## src/rtl/weight_mem_arbiter_if.sv

```systemverilog
// Bundle of the host write channel, sequencer read channel and SRAM port
// seen by weight_mem_arbiter. The arbiter uses the slave modport.
interface weight_mem_arbiter_if #(
  parameter int AW = 12,
  parameter int DW = 16,
  parameter int CW = 3
);
  // Host channel: a write is transferred in every cycle with host_wvalid & host_wready;
  // cmp_req/cmp_addr stay stable until cmp_gnt, and cmp_rvalid follows cmp_gnt by one cycle.
  logic          host_wvalid;
  logic          host_wready;
  logic [AW-1:0] host_waddr;
  logic [DW-1:0] host_wdata;
  logic          cmp_req;
  logic [AW-1:0] cmp_addr;
  logic          cmp_gnt;
  logic          cmp_rvalid;
  logic [DW-1:0] cmp_rdata;
  logic          mem_en;
  logic          mem_we;
  logic [AW-1:0] mem_addr;
  logic [DW-1:0] mem_wdata;
  logic [DW-1:0] mem_rdata;
  logic [CW-1:0] buf_count;

  modport slave (
    input  host_wvalid, host_waddr, host_wdata, cmp_req, cmp_addr, mem_rdata,
    output host_wready, cmp_gnt, cmp_rvalid, cmp_rdata,
    output mem_en, mem_we, mem_addr, mem_wdata, buf_count
  );

  modport master (
    output host_wvalid, host_waddr, host_wdata, cmp_req, cmp_addr, mem_rdata,
    input  host_wready, cmp_gnt, cmp_rvalid, cmp_rdata,
    input  mem_en, mem_we, mem_addr, mem_wdata, buf_count
  );
endinterface

```

## src/rtl/weight_mem_arbiter.sv

```systemverilog
// Shares the single-port weight SRAM between buffered host writes and sequencer
// reads; reads win unless the buffer has waited MAX_WAIT cycles. Forwards buffered data.
module weight_mem_arbiter #(
  parameter int AW       = 12,
  parameter int DW       = 16,
  parameter int DEPTH    = 4,
  parameter int MAX_WAIT = 8
) (
  input  logic                clk,
  input  logic                rst,
  weight_mem_arbiter_if.slave bus
);
  localparam int PW = $clog2(DEPTH);
  localparam int CW = PW + 1;
  localparam int WW = $clog2(MAX_WAIT + 1);

  logic [AW-1:0] addr_q [DEPTH];
  logic [DW-1:0] data_q [DEPTH];
  logic [PW-1:0] wr_ptr_q, rd_ptr_q;
  logic [CW-1:0] count_q;
  logic [WW-1:0] wait_q;
  logic          rvalid_q, fwd_q;
  logic [DW-1:0] fwd_data_q;

  logic          empty, full, push, force_drain, gnt, drain;
  logic          fwd_hit;
  logic [DW-1:0] fwd_data;
  logic [PW-1:0] idx;

  assign empty       = (count_q == '0);
  assign full        = (count_q == CW'(DEPTH));
  assign push        = bus.host_wvalid & bus.host_wready;
  assign force_drain = (wait_q == WW'(MAX_WAIT)) & ~empty;
  assign gnt         = bus.cmp_req & ~force_drain & ~rst;
  assign drain       = ~empty & ~gnt & ~rst;

  assign bus.host_wready = ~rst & ~full;
  assign bus.cmp_gnt     = gnt;
  assign bus.buf_count   = count_q;
  assign bus.cmp_rvalid  = rvalid_q & ~rst;
  assign bus.cmp_rdata   = rst ? '0 : (fwd_q ? fwd_data_q : bus.mem_rdata);

  always_comb begin
    bus.mem_en    = 1'b0;
    bus.mem_we    = 1'b0;
    bus.mem_addr  = '0;
    bus.mem_wdata = '0;
    if (gnt) begin
      bus.mem_en   = 1'b1;
      bus.mem_addr = bus.cmp_addr;
    end else if (drain) begin
      bus.mem_en    = 1'b1;
      bus.mem_we    = 1'b1;
      bus.mem_addr  = addr_q[rd_ptr_q];
      bus.mem_wdata = data_q[rd_ptr_q];
    end
  end

  // Walk oldest to youngest so the last match (youngest write) wins.
  always_comb begin
    fwd_hit  = 1'b0;
    fwd_data = '0;
    idx      = '0;
    for (int i = 0; i < DEPTH; i++) begin
      idx = rd_ptr_q + PW'(i);
      if ((CW'(i) < count_q) && (addr_q[idx] == bus.cmp_addr)) begin
        fwd_hit  = 1'b1;
        fwd_data = data_q[idx];
      end
    end
  end

  always_ff @(posedge clk) begin
    if (push) begin
      addr_q[wr_ptr_q] <= bus.host_waddr;
      data_q[wr_ptr_q] <= bus.host_wdata;
    end
  end

  always_ff @(posedge clk) begin
    if (rst) begin
      wr_ptr_q   <= '0;
      rd_ptr_q   <= '0;
      count_q    <= '0;
      wait_q     <= '0;
      rvalid_q   <= 1'b0;
      fwd_q      <= 1'b0;
      fwd_data_q <= '0;
    end else begin
      if (push)  wr_ptr_q <= wr_ptr_q + 1'b1;
      if (drain) rd_ptr_q <= rd_ptr_q + 1'b1;
      case ({push, drain})
        2'b10:   count_q <= count_q + 1'b1;
        2'b01:   count_q <= count_q - 1'b1;
        default: count_q <= count_q;
      endcase
      if (drain || empty)            wait_q <= '0;
      else if (wait_q != WW'(MAX_WAIT)) wait_q <= wait_q + 1'b1;
      rvalid_q   <= gnt;
      fwd_q      <= gnt & fwd_hit;
      fwd_data_q <= fwd_data;
    end
  end
endmodule

```

## src/flat_wrapper.sv

```systemverilog
// flat-port wrapper written by rule: the top's interface ports become plain ports
module weight_mem_arbiter_flat 
#(
  parameter int AW       = 12,
  parameter int DW       = 16,
  parameter int DEPTH    = 4,
  parameter int MAX_WAIT = 8
)
  (clk, rst, bus_host_wvalid, bus_host_waddr, bus_host_wdata, bus_cmp_req, bus_cmp_addr, bus_mem_rdata, bus_host_wready, bus_cmp_gnt, bus_cmp_rvalid, bus_cmp_rdata, bus_mem_en, bus_mem_we, bus_mem_addr, bus_mem_wdata, bus_buf_count);
  weight_mem_arbiter_if #(.AW(AW), .DW(DW), .CW((3))) bus_i ();
  input  logic clk;
  input  logic rst;
  input wire logic [$bits(bus_i.host_wvalid)-1:0] bus_host_wvalid;
  input wire logic [$bits(bus_i.host_waddr)-1:0] bus_host_waddr;
  input wire logic [$bits(bus_i.host_wdata)-1:0] bus_host_wdata;
  input wire logic [$bits(bus_i.cmp_req)-1:0] bus_cmp_req;
  input wire logic [$bits(bus_i.cmp_addr)-1:0] bus_cmp_addr;
  input wire logic [$bits(bus_i.mem_rdata)-1:0] bus_mem_rdata;
  output wire logic [$bits(bus_i.host_wready)-1:0] bus_host_wready;
  output wire logic [$bits(bus_i.cmp_gnt)-1:0] bus_cmp_gnt;
  output wire logic [$bits(bus_i.cmp_rvalid)-1:0] bus_cmp_rvalid;
  output wire logic [$bits(bus_i.cmp_rdata)-1:0] bus_cmp_rdata;
  output wire logic [$bits(bus_i.mem_en)-1:0] bus_mem_en;
  output wire logic [$bits(bus_i.mem_we)-1:0] bus_mem_we;
  output wire logic [$bits(bus_i.mem_addr)-1:0] bus_mem_addr;
  output wire logic [$bits(bus_i.mem_wdata)-1:0] bus_mem_wdata;
  output wire logic [$bits(bus_i.buf_count)-1:0] bus_buf_count;
  assign bus_i.host_wvalid = bus_host_wvalid;
  assign bus_i.host_waddr = bus_host_waddr;
  assign bus_i.host_wdata = bus_host_wdata;
  assign bus_i.cmp_req = bus_cmp_req;
  assign bus_i.cmp_addr = bus_cmp_addr;
  assign bus_i.mem_rdata = bus_mem_rdata;
  assign bus_host_wready = bus_i.host_wready;
  assign bus_cmp_gnt = bus_i.cmp_gnt;
  assign bus_cmp_rvalid = bus_i.cmp_rvalid;
  assign bus_cmp_rdata = bus_i.cmp_rdata;
  assign bus_mem_en = bus_i.mem_en;
  assign bus_mem_we = bus_i.mem_we;
  assign bus_mem_addr = bus_i.mem_addr;
  assign bus_mem_wdata = bus_i.mem_wdata;
  assign bus_buf_count = bus_i.buf_count;
  weight_mem_arbiter #(.AW(AW), .DW(DW), .DEPTH(DEPTH), .MAX_WAIT(MAX_WAIT)) u_core (.clk(clk), .rst(rst), .bus(bus_i));
endmodule
```

## config.mk

```make
export PLATFORM = asap7
export DESIGN_NAME = weight_mem_arbiter_flat
export DESIGN_NICKNAME = d
export VERILOG_FILES = /design/src/rtl/weight_mem_arbiter_if.sv /design/src/rtl/weight_mem_arbiter.sv /design/src/flat_wrapper.sv
export SDC_FILE = /design/constraint.sdc
export NUM_CORES = 1
export LEC_CHECK = 0
export ABC_CLOCK_PERIOD_IN_PS = 450
export BUFFER_PORTS_ARGS = -buffer_cell BUFx2_ASAP7_75t_R
export CAP_MARGIN = 20
export CORE_MARGIN = 2
export CORE_UTILIZATION = 61
export CORNER = TC
export DETAILED_ROUTE_END_ITERATION = 7
export GPL_TIMING_DRIVEN = 0
export PLACE_DENSITY = 0.83
export SLEW_MARGIN = 20
export SYNTH_ARGS = -nofsm -noshare
export SYNTH_HDL_FRONTEND = slang
export SYNTH_SLANG_ARGS = --single-unit
```

## constraint.sdc

```tcl
# times in ps, capacitances in fF
create_clock -name clk -period 450 [get_ports clk]
set_input_delay 22.5 -clock clk [delete_from_list [all_inputs] [get_ports clk]]
set_output_delay 22.5 -clock clk [all_outputs]
set_load 1 [all_outputs]
```

---- Word-level counts from Yosys, hierarchy flattened ----
Memory sizes are Yosys's and may differ from the RTL's. A register that Yosys moved wholly into a read port is not among the register bits.
Cells that the tools add are included.
storage, ports and cells
  flip-flop bits (word level) ............. 29
  latch bits .............................. 0
  RAM bits ................................ 112
  ROM bits ................................ 0
  input bits .............................. 60
  output and inout bits ................... 52
  word-level logic and storage cells ...... 75
  memories kept ........................... 2
cells by class
  add/sub/neg operators ................... 7
  multipliers ............................. 0
  divide/modulo/power cells ............... 0
  $lt $le $gt $ge ......................... 4
  equal/unequal tests ..................... 9
  shift operators ......................... 0
  multiplexer cells ....................... 24
  bitwise operators ....................... 14
  reductions and logical operators ........ 8
memory list
  memory         words  bits a word  rd ports  clocked after Yosys merged registers in  write ports  RTL line                  RTL
  u_core.data_q  4      16           4         1                                        1            weight_mem_arbiter.sv:18  logic [DW-1:0] data_q [DEPTH];
  u_core.addr_q  4      12           4         1                                        1            weight_mem_arbiter.sv:17  logic [AW-1:0] addr_q [DEPTH];
operators by type and width
  cell                 number
  $mux 16              8
  $eq 12x12->1         4
  $mux 12              2
  $and 1x1->1          9
  $mux 1               9
  $mux 2               4
  $lt 1x3->1 const A   2
  $lt 2x3->1 const A   2
  $pmux 3 s2           1
  $not 1->1            5
  $add 2x1->2 const B  2
  $add 2x2->2 const B  2
  $add 4x1->4 const B  1
  $eq 4x4->1 const B   1
  $logic_and 1x1->1    4
  $ne 4x4->1 const B   1
  $add 3x1->3 const B  1
  $eq 3x3->1 const B   1
  $logic_not 3->1      1
  $sub 3x1->3 const B  1
  $eq 2x1->1 const B   1
  $eq 2x2->1 const B   1
  $reduce_bool 2->1    1
  $reduce_or 2->1      1
  $logic_or 1x1->1     1

---- Depth between registers and ports, before layout ----
Gate-level depths: netlist of run 1.
  word-level depth ........................ 11
  depth in mapped cells ................... 13
  gate-level depth less buffers ........... 9

---- Least setup slack after synthesis of run 1 ----
No wires, ideal clock.
  kind .................................... register -> register
  start ................................... register u_core.rd_ptr_q[0]
  end ..................................... register u_core.fwd_data_q[5]
  setup time .............................. 21.6 ps
  arrival ................................. 398.7 ps
  required time ........................... 428.4 ps
  slack ................................... 29.7 ps
  cell stages (with the launch flop) ...... 13
  path buffers ............................ 3
  clock period less this slack ............ 420.3 ps
  cells stage by stage .................... DFFHQNx1 -> BUFx12f -> INVx4 -> BUFx6f -> AOI211x1 -> OA21x2 -> OR5x1 -> OR5x1 -> OR5x2 -> BUFx6f -> OA21x2 -> AO221x1 -> AOI21x1
between the ends
  word-level cells in the longest chain between the ends .. 7
  elaborated cells between the ends (all ways) .. 14
  classes of those cells .................. 3 x add/sub; 3 x eq/ne; 3 x mux; 3 x reduce/logical; 2 x memory
ends and longest elaborated chain
  element                 RTL line                   RTL
  from (decl)             weight_mem_arbiter.sv:19   logic [PW-1:0] wr_ptr_q, rd_ptr_q;
  from (signal assigned)  weight_mem_arbiter.sv:91   if (drain) rd_ptr_q <= rd_ptr_q + 1'b1;
  $add 2x1->2             weight_mem_arbiter.sv:65   idx = rd_ptr_q + PW'(i);
  $mem_v2 4x12            --
  $eq 12x12->1            weight_mem_arbiter.sv:66   if ((CW'(i) < count_q) && (addr_q[idx] == bus.cmp_addr)) begin
  $logic_and 1x1->1       weight_mem_arbiter.sv:66
  $mux 16 (2 in series)   weight_mem_arbiter.sv:66
  $mux 16 *               weight_mem_arbiter.sv:66
  to (signal assigned)    weight_mem_arbiter.sv:101  fwd_data_q <= fwd_data;
  to (decl)               weight_mem_arbiter.sv:23   logic [DW-1:0] fwd_data_q;
Mark *: on every way between the ends. The rest lies on a longest branch, timed or not.
A chain may end at the register's enable or synchronous reset.

---- Final worst setup path of run 1 ----
  start ................................... register u_core.rd_ptr_q[1]
  end ..................................... register u_core.fwd_data_q[6]
Same word-level chain as after synthesis.

==> results of run 1 <==
-- final cells by class --
type	count	area (µm²)
Sequential cell	143	41.7
Inverter	116	5.23
Tap cell	118	3.44
Clock buffer	19	3.88
Buffer	117	10.4
Multi-Input combinational cell	1011	102
Timing Repair Buffer	238	17.9
Clock inverter	13	2.48
Fill cell	1319	68.6
-- how the worst max path moves through the flow --
stage	startpoint	to	slack, ps	cells past startpoint
global placement	u_core.rd_ptr_q[1]	u_core.fwd_data_q[10]	-14	11
finish	u_core.rd_ptr_q[1]	u_core.fwd_data_q[6]	-0.5	10
detailed placement	u_core.rd_ptr_q[1]	u_core.fwd_data_q[13]	-15	11
CTS	u_core.rd_ptr_q[1]	u_core.fwd_data_q[13]	1	10
global route	u_core.rd_ptr_q[0]	u_core.fwd_data_q[9]	-8	12
floorplan	u_core.rd_ptr_q[0]	u_core.fwd_data_q[5]	30	12
-- tightest hold or removal path, delay by kind of cell --
kind | cells | cell delay (ps)
buf+inv | 3 | 66
compound gates | 1 | 13
-- routing by layer --
layer	up-vias	track usage	wire (µm)
M1	5283	-	-
M2	7242	0.318	1630
M3	1458	0.221	1940
M4	111	0.0504	824
M5	5	0.0204	83
M6	0	0	3
M7	-	0	0
-- sequential cells by signal, summed over array words and instances (netlist names), named ones only --
register	count
u_core.data_q	64
u_core.addr_q	48
u_core.fwd_data_q	16
u_core.wait_q	4
u_core.bus.buf_count	3
u_core.rd_ptr_q	2
u_core.wr_ptr_q	2
u_core.fwd_q	1
u_core.rvalid_q	1
-- layout by cell type (no fill, tap or decap), types with 4 or more instances in the layout --
cell type / instances
AND4x1: 4
AND2x2: 78
OR4x1: 6
XOR2x2: 12
AO21x1: 210
BUFx3: 20
AND3x1: 18
BUFx2: 310
OA211x2: 128
BUFx4f: 11
OA21x2: 80
AOI211x1: 10
OR3x1: 32
AOI21x1: 33
BUFx6f: 10
AO22x1: 14
INVx1: 113
INVx8: 5
AO221x1: 18
BUFx12f: 4
XNOR2x2: 22
DFFHQNx1: 141
NOR3x1: 7
OR5x1: 5
OAI21x1: 27
OR2x2: 4
NAND2x1: 122
BUFx10: 16
NOR2x1: 163
-- cell families (layout without fill, tap and decap cells) --
family	Yosys count	count (layout)	synth area share
flip-flops	143	143	0.263
AO/OA/AOI/OAI	530	530	0.354
XOR/XNOR	36	36	0.0366
AND/OR/NAND/NOR	445	445	0.252
buffers and inverters	233	503	0.0944
-- cells in the mapped netlist, types with 2 or more instances --
library cell	instances
AND2x2	79
AND3x1	18
AND4x1	4
AND5x1	2
AO21x1	211
AO221x1	18
AO22x1	14
AO32x1	3
AOI211x1	10
AOI21x1	33
BUFx12f	4
BUFx2	95
BUFx3	12
BUFx4f	3
BUFx6f	3
DFFHQNx1	143
INVx1	113
INVx2	2
NAND2x1	123
NOR2x1	163
NOR3x1	7
OA211x2	128
OA21x2	80
OAI21x1	27
OAI22x1	2
OR2x2	4
OR3x1	32
OR4x1	6
OR5x1	5
XNOR2x1	2
XNOR2x2	22
XOR2x2	12
-- timing repair --
item / in CTS / in global routing
gates resized for setup: 3 / 40
pin swaps: 0 / 11
hold buffers: 115 / 0
cloned: 0 / 8
hold endpoints to repair: 121 / 0
setup buffers: 0 / 10
setup endpoints to repair: 10 / 10
-- metrics by stage --
stage | TNS [ps] | cell area [µm²] | util | power [µW] | worst slack, ps
2_1_floorplan | 0 | 158 | - | 1490 | 29.7
3_3_place_gp | -133 | 169 | 0.663 | 1630 | -13.7
3_5_place_dp | -147 | 169 | 0.663 | 1640 | -15.2
4_1_cts | 0 | 184 | 0.721 | 2060 | 1.25
5_1_grt | -94.3 | 187 | 0.732 | 2140 | -8.40
6_report | -0.895 | 187 | 0.732 | 2090 | -0.497
-- power groups by stage --
stage          registers (µW)  logic (µW)  clock network (µW)
2_1_floorplan             703         790                   0
3_3_place_gp              740         887                   0
3_5_place_dp              742         898                   0
4_1_cts                   729         936                 391
5_1_grt                   740         996                 405
6_report                  739         963                 392
==> results.json, run 1 <==
{
  "outcome": "complete, but fails checks",
  "violations": "setup timing",
  "synthArstFlopShare": 0,
  "num_vias": 14099,
  "worst_hold_path.endpoint": "u_core.fwd_data_q[15]",
  "cap_violations": 0,
  "min_path_cells": 4,
  "worstPathCellList": "BUFx2 -> BUFx2 -> BUFx2 -> AO21x1 -> AO21x1 -> OR5x2 -> BUFx6f -> OA21x2 -> AO221x1 -> AOI21x1",
  "worstPathRequired_ps": 518,
  "die_h_um": 20.1,
  "grt_pass1_vias": 12065,
  "cpMostUsedCell": "BUFx2",
  "cts.sinks": 143,
  "yosysWarnings": 1,
  "setup_ws_ps": -0.497,
  "cp_data_arrival_time_ps": 518,
  "finalCritPeriodShare": 1.00,
  "h-tree-depth": 4,
  "dieArea_um2": 405,
  "hp-class": "in2reg",
  "synth_top_area_share": 0.263,
  "switching_share": 0.371,
  "clock_skew_ps": 10.2,
  "relSlewSlack": 0.630,
  "hpwl_mm": 3.42,
  "ios": 112,
  "antenna_cells": 0,
  "p_leak_uw": 0.175,
  "clk_latency_ps": 89,
  "crit_type": "reg2reg",
  "cts_tree": "built",
  "seqPwrFrac": 0.353,
  "grt_pass1_wl_mm": 6.53,
  "pwr-share-comb": 0.460,
  "drtIter0Drc": 342,
  "clockBufferDepth": 2,
  "internal_power_uw": 1320,
  "power_frac_clock": 0.187,
  "wl_mm": 4.48,
  "chipWidth_um": 20.1,
  "slowest_delay_ps": 80,
  "nNetsFinal": 1704,
  "antenna_left": 0,
  "path_max_fanout": 10,
  "slowest_stage": "DFFHQNx2",
  "critical_path.top_delay_family": "buffers and inverters",
  "cellPowerDensity_nw_per_um2": 11200,
  "regToRegSetupSlack_ps": -0.5,
  "cts-root-buf": "BUFx4",
  "wl_per_cell_um": 2.52,
  "r2r-end": "u_core.fwd_data_q[6]",
  "hold_viol": 0,
  "drive_gt1_frac": 0.436,
  "yosysTopAreaCell": "DFFHQNx1",
  "grt_max_degree": 17,
  "num_rows": 59,
  "gp_congestion": 0.619,
  "ys_ff_latch": 143,
  "vias_per_cell": 7.94,
  "core_um2": 255,
  "firstDrtPassIters": 7,
  "start_util": 0.620,
  "dp_cells": 1610,
  "yosys.cell_types.count": 39,
  "min_from": "rst",
  "reg2reg_depth": 10,
  "maxClockFrequency_mhz": 2220,
  "post-route-min-period_ps": 450,
  "ys_seq_area_frac": 0.263,
  "synthesis.area_um2": 158,
  "setup_viol": 2,
  "rsz0062_at_grt": "true",
  "drv_slew": 0,
  "area_growth_pct": 18.0,
  "synth_cells": 1387,
  "ir_drop_mv": 4.16,
  "syn_avg_cell_area_um2": 0.114,
  "grt.total_usage": 0.125,
  "worst_pin_slew_ps": 118,
  "ys_top_cells_by_area": "DFFHQNx1 (26%), AO21x1 (12%), OA211x2 (9.4%)",
  "stdcell_count": 1775,
  "clk_pin_slew_ps": 18,
  "drc": 0,
  "p_switching_uw": 777,
  "syn-num-nets": 1447,
  "start_kind": "register",
  "ys.flop_type": "DFFHQNx1",
  "cts_buffers": 17,
  "path_buf_inv": 4,
  "whs_ps": 5.73,
  "overflow": 0,
  "io_buffers": 105,
  "r2r-start": "u_core.rd_ptr_q[1]",
  "endpoint_kind": "register"
}
No activity file was read; power rests on OpenSTA's default activity.
==> run 2, diff against run 1 <==
Settings changed: MAX_ROUTING_LAYER from default to M5, RECOVER_POWER from default to 50.
==> results.json, run 2 (synthesized netlist as in run 1, its figures left out) <==
{
  "wl_per_cell_um": 2.53,
  "die_h_um": 20.1,
  "start_kind": "register",
  "hp-class": "in2reg",
  "h-tree-depth": 4,
  "ios": 112,
  "violations": "setup timing",
  "dieArea_um2": 405,
  "area_growth_pct": 18.1,
  "antenna_left": 0,
  "maxClockFrequency_mhz": 2210,
  "top_register": "u_core.data_q",
  "chipWidth_um": 20.1,
  "endpoint_kind": "register",
  "drive_gt1_frac": 0.437,
  "cap_violations": 0,
  "overflow": 0,
  "outcome": "complete, but fails checks",
  "cellPowerDensity_nw_per_um2": 11200,
  "core_um2": 255,
  "gp_congestion": 0.702,
  "post-route-min-period_ps": 453,
  "clk_latency_ps": 90,
  "finalCritPeriodShare": 1.01,
  "largest_reg_flops": 64,
  "vias_per_cell": 7.95,
  "setup_ws_ps": -2.94,
  "layout_commonest_cell": "BUFx2",
  "p_leak_uw": 0.175,
  "firstDrtPassIters": 4,
  "crit_type": "reg2reg",
  "clockBufferDepth": 2,
  "worstPathRequired_ps": 519,
  "cts.sinks": 143,
  "drtIter0Drc": 345,
  "grt_pass1_wl_mm": 6.53,
  "setup_viol": 11,
  "cts-root-buf": "BUFx4",
  "start_util": 0.620,
  "layout_common_cells": "BUFx2 (310), AO21x1 (210), NOR2x1 (163), DFFHQNx1 (141), OA211x2 (128)",
  "clk_pin_slew_ps": 19,
  "num_vias": 14128,
  "cts_tree": "built",
  "cp_data_arrival_time_ps": 522,
  "top_regs": "u_core.data_q (64), u_core.addr_q (48), u_core.fwd_data_q (16)",
  "clock_skew_ps": 10.5,
  "m2_length_mm": 1.66,
  "route.m4.wl_um": 797,
  "drc": 0,
  "hpwl_mm": 3.42,
  "worst_pin_slew_ps": 118,
  "cts_buffers": 17,
  "drv_slew": 0,
  "nNetsFinal": 1705,
  "grt.total_usage": 0.163,
  "whs_ps": 4.60,
  "grt_pass1_vias": 12063,
  "fill_cells": 1319,
  "rsz0062_at_grt": "true",
  "io_buffers": 105,
  "final_util": 0.732,
  "m3_length_mm": 1.94,
  "num_rows": 59,
  "grt_max_degree": 17,
  "regArea_um2": 41.7,
  "antenna_cells": 0,
  "relSlewSlack": 0.630,
  "ir_drop_mv": 4.17,
  "multi_input_area_um2": 102,
  "hold_viol": 0,
  "path_max_fanout": 7,
  "wl_mm": 4.49
}
-- run 2: cell count changes in the layout (fill, tap and decap cells not counted), sizes merged --
cell  previous run  this run
BUF            374       375
-- run 2: layout make-up --
cell class              instances  share of cell area
clock buffers                  19              0.0207
flip-flops and latches        143               0.223
inverters                     116              0.0279
plain buffers                 117              0.0556
multi-input cells            1011               0.545
clock inverters                13              0.0133
well taps                     118              0.0184
repair buffers                239              0.0962
-- run 2: final timing paths --
| kind | start | endpoint | slack [ps] | cells past startpoint |
|---|---|---|---|---|
| setup / recovery | u_core.rd_ptr_q[0] | u_core.fwd_data_q[5] | -3 | 12 |
| hold reg to reg | u_core.wait_q[0] | u_core.wait_q[0] | 65 | 1 |
| hold / removal | rst | u_core.fwd_data_q[15] | 5 | 4 |
| setup reg to reg | u_core.rd_ptr_q[0] | u_core.fwd_data_q[5] | -3 | 12 |
-- run 2: timing repair --
item / in CTS / in global routing
hold buffers: 115 / 0
setup buffers: 0 / 11
hold endpoints to repair: 121 / 0
gates resized for setup: 3 / 39
setup endpoints to repair: 10 / 10
pin swaps: 0 / 10
cloned: 0 / 8
-- run 2: per-layer routing --
layer,track usage,part of all wire,vias up
M1,-,-,5285
M2,0.319,0.37,7287
M3,0.220,0.43,1455
M4,0.0494,0.18,101
M5,0.0228,0.021,0
M6,-,0,0
M7,-,0,-
-- run 2: worst max-delay path, cell delays in order, from the launching register on --
cell      delay, ps
DFFHQNx1         58
BUFx3            27
BUFx4f           22
AND2x2           20
AO21x1           27
AND3x1           20
OR5x1            44
OR5x1            48
OR5x2            74
BUFx6f           28
OA21x2           17
AO221x1          32
AOI21x1          13
-- run 2: metrics by stage --
stage | cell area [µm²] | worst slack (ps) | setup TNS (ps) | total power, µW | std cells
finish | 187 | -2.94 | -21.1 | 2090 | 1776
CTS | 184 | 1.16 | 0 | 2060 | 1757
detailed placement | 169 | -15.3 | -148 | 1640 | 1610
global route | 187 | -8.38 | -94.9 | 2140 | 1776
floorplan | 158 | 29.7 | 0 | 1490 | 1387
global placement | 169 | -13.8 | -134 | 1630 | 1610
-- run 2: power by group --
part	internal (µW)	switching [µW]	total, µW	leakage [µW]
clock network	202	190	392	0.00799
logic	551	412	963	0.135
registers	563	176	739	0.0323
total	1320	778	2090	0.175
==> run 3, diff against run 2 <==
Settings changed: BUFFER_PORTS_ARGS -buffer_cell BUFx2_ASAP7_75t_R to -buffer_cell BUFx3_ASAP7_75t_R.
==> results.json, run 3 (synthesized netlist as in run 1, its figures left out) <==
{
  "setup_viol": 16,
  "worstPathRequired_ps": 519,
  "antenna_left": 0,
  "rsz0062_at_grt": "true",
  "antenna_cells": 0,
  "num_vias": 14217,
  "wl_per_cell_um": 2.56,
  "path_buf_inv": 3,
  "grt_pass1_wl_mm": 6.67,
  "cts_tree": "built",
  "cts_buffers": 17,
  "firstDrtPassIters": 4,
  "min_from": "rst",
  "worst_hold_path.endpoint": "u_core.fwd_data_q[15]",
  "r2r-start": "u_core.rd_ptr_q[1]",
  "hold_viol": 0,
  "vias_per_cell": 8.04,
  "worstPathCellList": "INVx3 -> BUFx3 -> BUFx3 -> NOR3x1 -> OR3x1 -> OR5x1 -> OR3x2 -> OA21x2 -> AO221x1 -> AOI21x1",
  "finalCritPeriodShare": 1.02,
  "dieArea_um2": 405,
  "chipWidth_um": 20.1,
  "die_h_um": 20.1,
  "violations": "setup timing",
  "outcome": "complete, but fails checks",
  "clk_pin_slew_ps": 19,
  "cp_data_arrival_time_ps": 526,
  "num_rows": 59,
  "relSlewSlack": 0.632,
  "layout_common_cells": "BUFx2 (227), AO21x1 (210), NOR2x1 (163), DFFHQNx1 (142), OA211x2 (128)",
  "crit_type": "reg2reg",
  "cellPowerDensity_nw_per_um2": 11200,
  "cts-root-buf": "BUFx4",
  "cts.sinks": 143,
  "core_um2": 255,
  "drtIter0Drc": 307,
  "ir_drop_mv": 4.61,
  "critical_path.top_delay_family": "simple AND/OR/NAND/NOR gates",
  "slowest_stage": "DFFHQNx2",
  "top_register": "u_core.data_q",
  "maxClockFrequency_mhz": 2190,
  "path_max_fanout": 10,
  "ios": 112,
  "worst_pin_slew_ps": 118,
  "post-route-min-period_ps": 457,
  "top_regs": "u_core.data_q (64), u_core.addr_q (48), u_core.fwd_data_q (16)",
  "regToRegSetupSlack_ps": -7,
  "h-tree-depth": 4,
  "slowest_delay_ps": 78,
  "grt_pass1_vias": 12246,
  "cap_violations": 0,
  "io_buffers": 105,
  "drv_slew": 0,
  "p_leak_uw": 0.176,
  "largest_reg_flops": 64,
  "min_path_cells": 4,
  "hpwl_mm": 3.42,
  "clock_skew_ps": 7.72,
  "drive_gt1_frac": 0.435,
  "start_util": 0.620,
  "hp-class": "in2reg",
  "layout_commonest_cell": "BUFx2",
  "r2r-end": "u_core.fwd_data_q[11]",
  "setup_ws_ps": -6.89,
  "clockBufferDepth": 2,
  "nNetsFinal": 1698,
  "cpMostUsedCell": "BUFx3",
  "grt.total_usage": 0.166,
  "overflow": 0,
  "reg2reg_depth": 10,
  "drc": 0,
  "final_util": 0.738,
  "area_growth_pct": 19.0,
  "endpoint_kind": "register",
  "wl_mm": 4.52,
  "clk_latency_ps": 88,
  "grt_max_degree": 17,
  "start_kind": "register",
  "whs_ps": 6.13,
  "gp_congestion": 0.709
}
-- run 3: cell types whose count changed in the layout (fill, tap and decap cells not counted), sizes merged --
cell     delta
BUF         -8
CKINVDC     +5
INV         -5
OR3         +1
-- run 3: worst reg2reg max path, stage delays in order, from the launching register on --
cell and delay [ps]:
DFFHQNx2 78, INVx3 31, BUFx3 39, BUFx3 37
NOR3x1 18, OR3x1 33, OR5x1 68, OR3x2 56
OA21x2 34, AO221x1 32, AOI21x1 12
-- run 3: cell type report --
cell class / instances / area, µm²
Multi-Input combinational cell: 1012 / 102
Inverter: 116 / 5.18
Sequential cell: 143 / 41.7
Fill cell: 1359 / 67.0
Buffer: 116 / 10.1
Tap cell: 118 / 3.44
Clock inverter: 13 / 3.35
Clock buffer: 19 / 3.92
Timing Repair Buffer: 232 / 18.6
-- run 3: worst max-delay path by stage --
stage,from,cells past startpoint,slack (ps),to
floorplan,u_core.rd_ptr_q[0],12,30,u_core.fwd_data_q[5]
global placement,u_core.rd_ptr_q[1],11,-14,u_core.fwd_data_q[8]
detailed placement,u_core.rd_ptr_q[1],11,-17,u_core.fwd_data_q[12]
CTS,u_core.rd_ptr_q[0],12,-0.4,u_core.fwd_data_q[12]
global route,register,12,-13,u_core.fwd_data_q[9]
finish,u_core.rd_ptr_q[1],10,-7,u_core.fwd_data_q[11]
-- run 3: per-layer routing --
layer / vias to the layer above / global-route usage / part of all wire / routed length, µm
M6: 0 / - / 0 / 0
M5: 0 / 0.0212 / 0.019 / 87
M7: - / - / 0 / 0
M4: 96 / 0.0476 / 0.17 / 771
M3: 1419 / 0.228 / 0.43 / 1960
M1: 5272 / - / - / -
M2: 7430 / 0.327 / 0.38 / 1710
-- run 3: power by group --
group	switching (µW)	total (µW)	internal [µW]	leakage (µW)
clock network	190	394	204	0.00793
logic	417	975	557	0.136
registers	178	741	563	0.0322
total	786	2110	1320	0.176
-- run 3: stage by stage --
stage / power [µW] / setup slack, ps / std cells / setup TNS (ps) / area [µm²]
2_1_floorplan: 1490 / 29.7 / 1387 / 0 / 158
3_3_place_gp: 1640 / -14.4 / 1610 / -141 / 171
3_5_place_dp: 1650 / -16.9 / 1610 / -163 / 171
4_1_cts: 2070 / -0.351 / 1757 / -0.351 / 187
5_1_grt: 2160 / -12.5 / 1769 / -151 / 188
6_report: 2110 / -6.89 / 1769 / -54.7 / 188
-- run 3: timing repair --
action,4_1_cts,5_1_grt
resized for setup,8,20
cloned,1,5
setup buffers,0,7
pin swaps,2,6
endpoints found under the setup margin,10,16
hold buffers,115,0
hold endpoints to repair,121,0
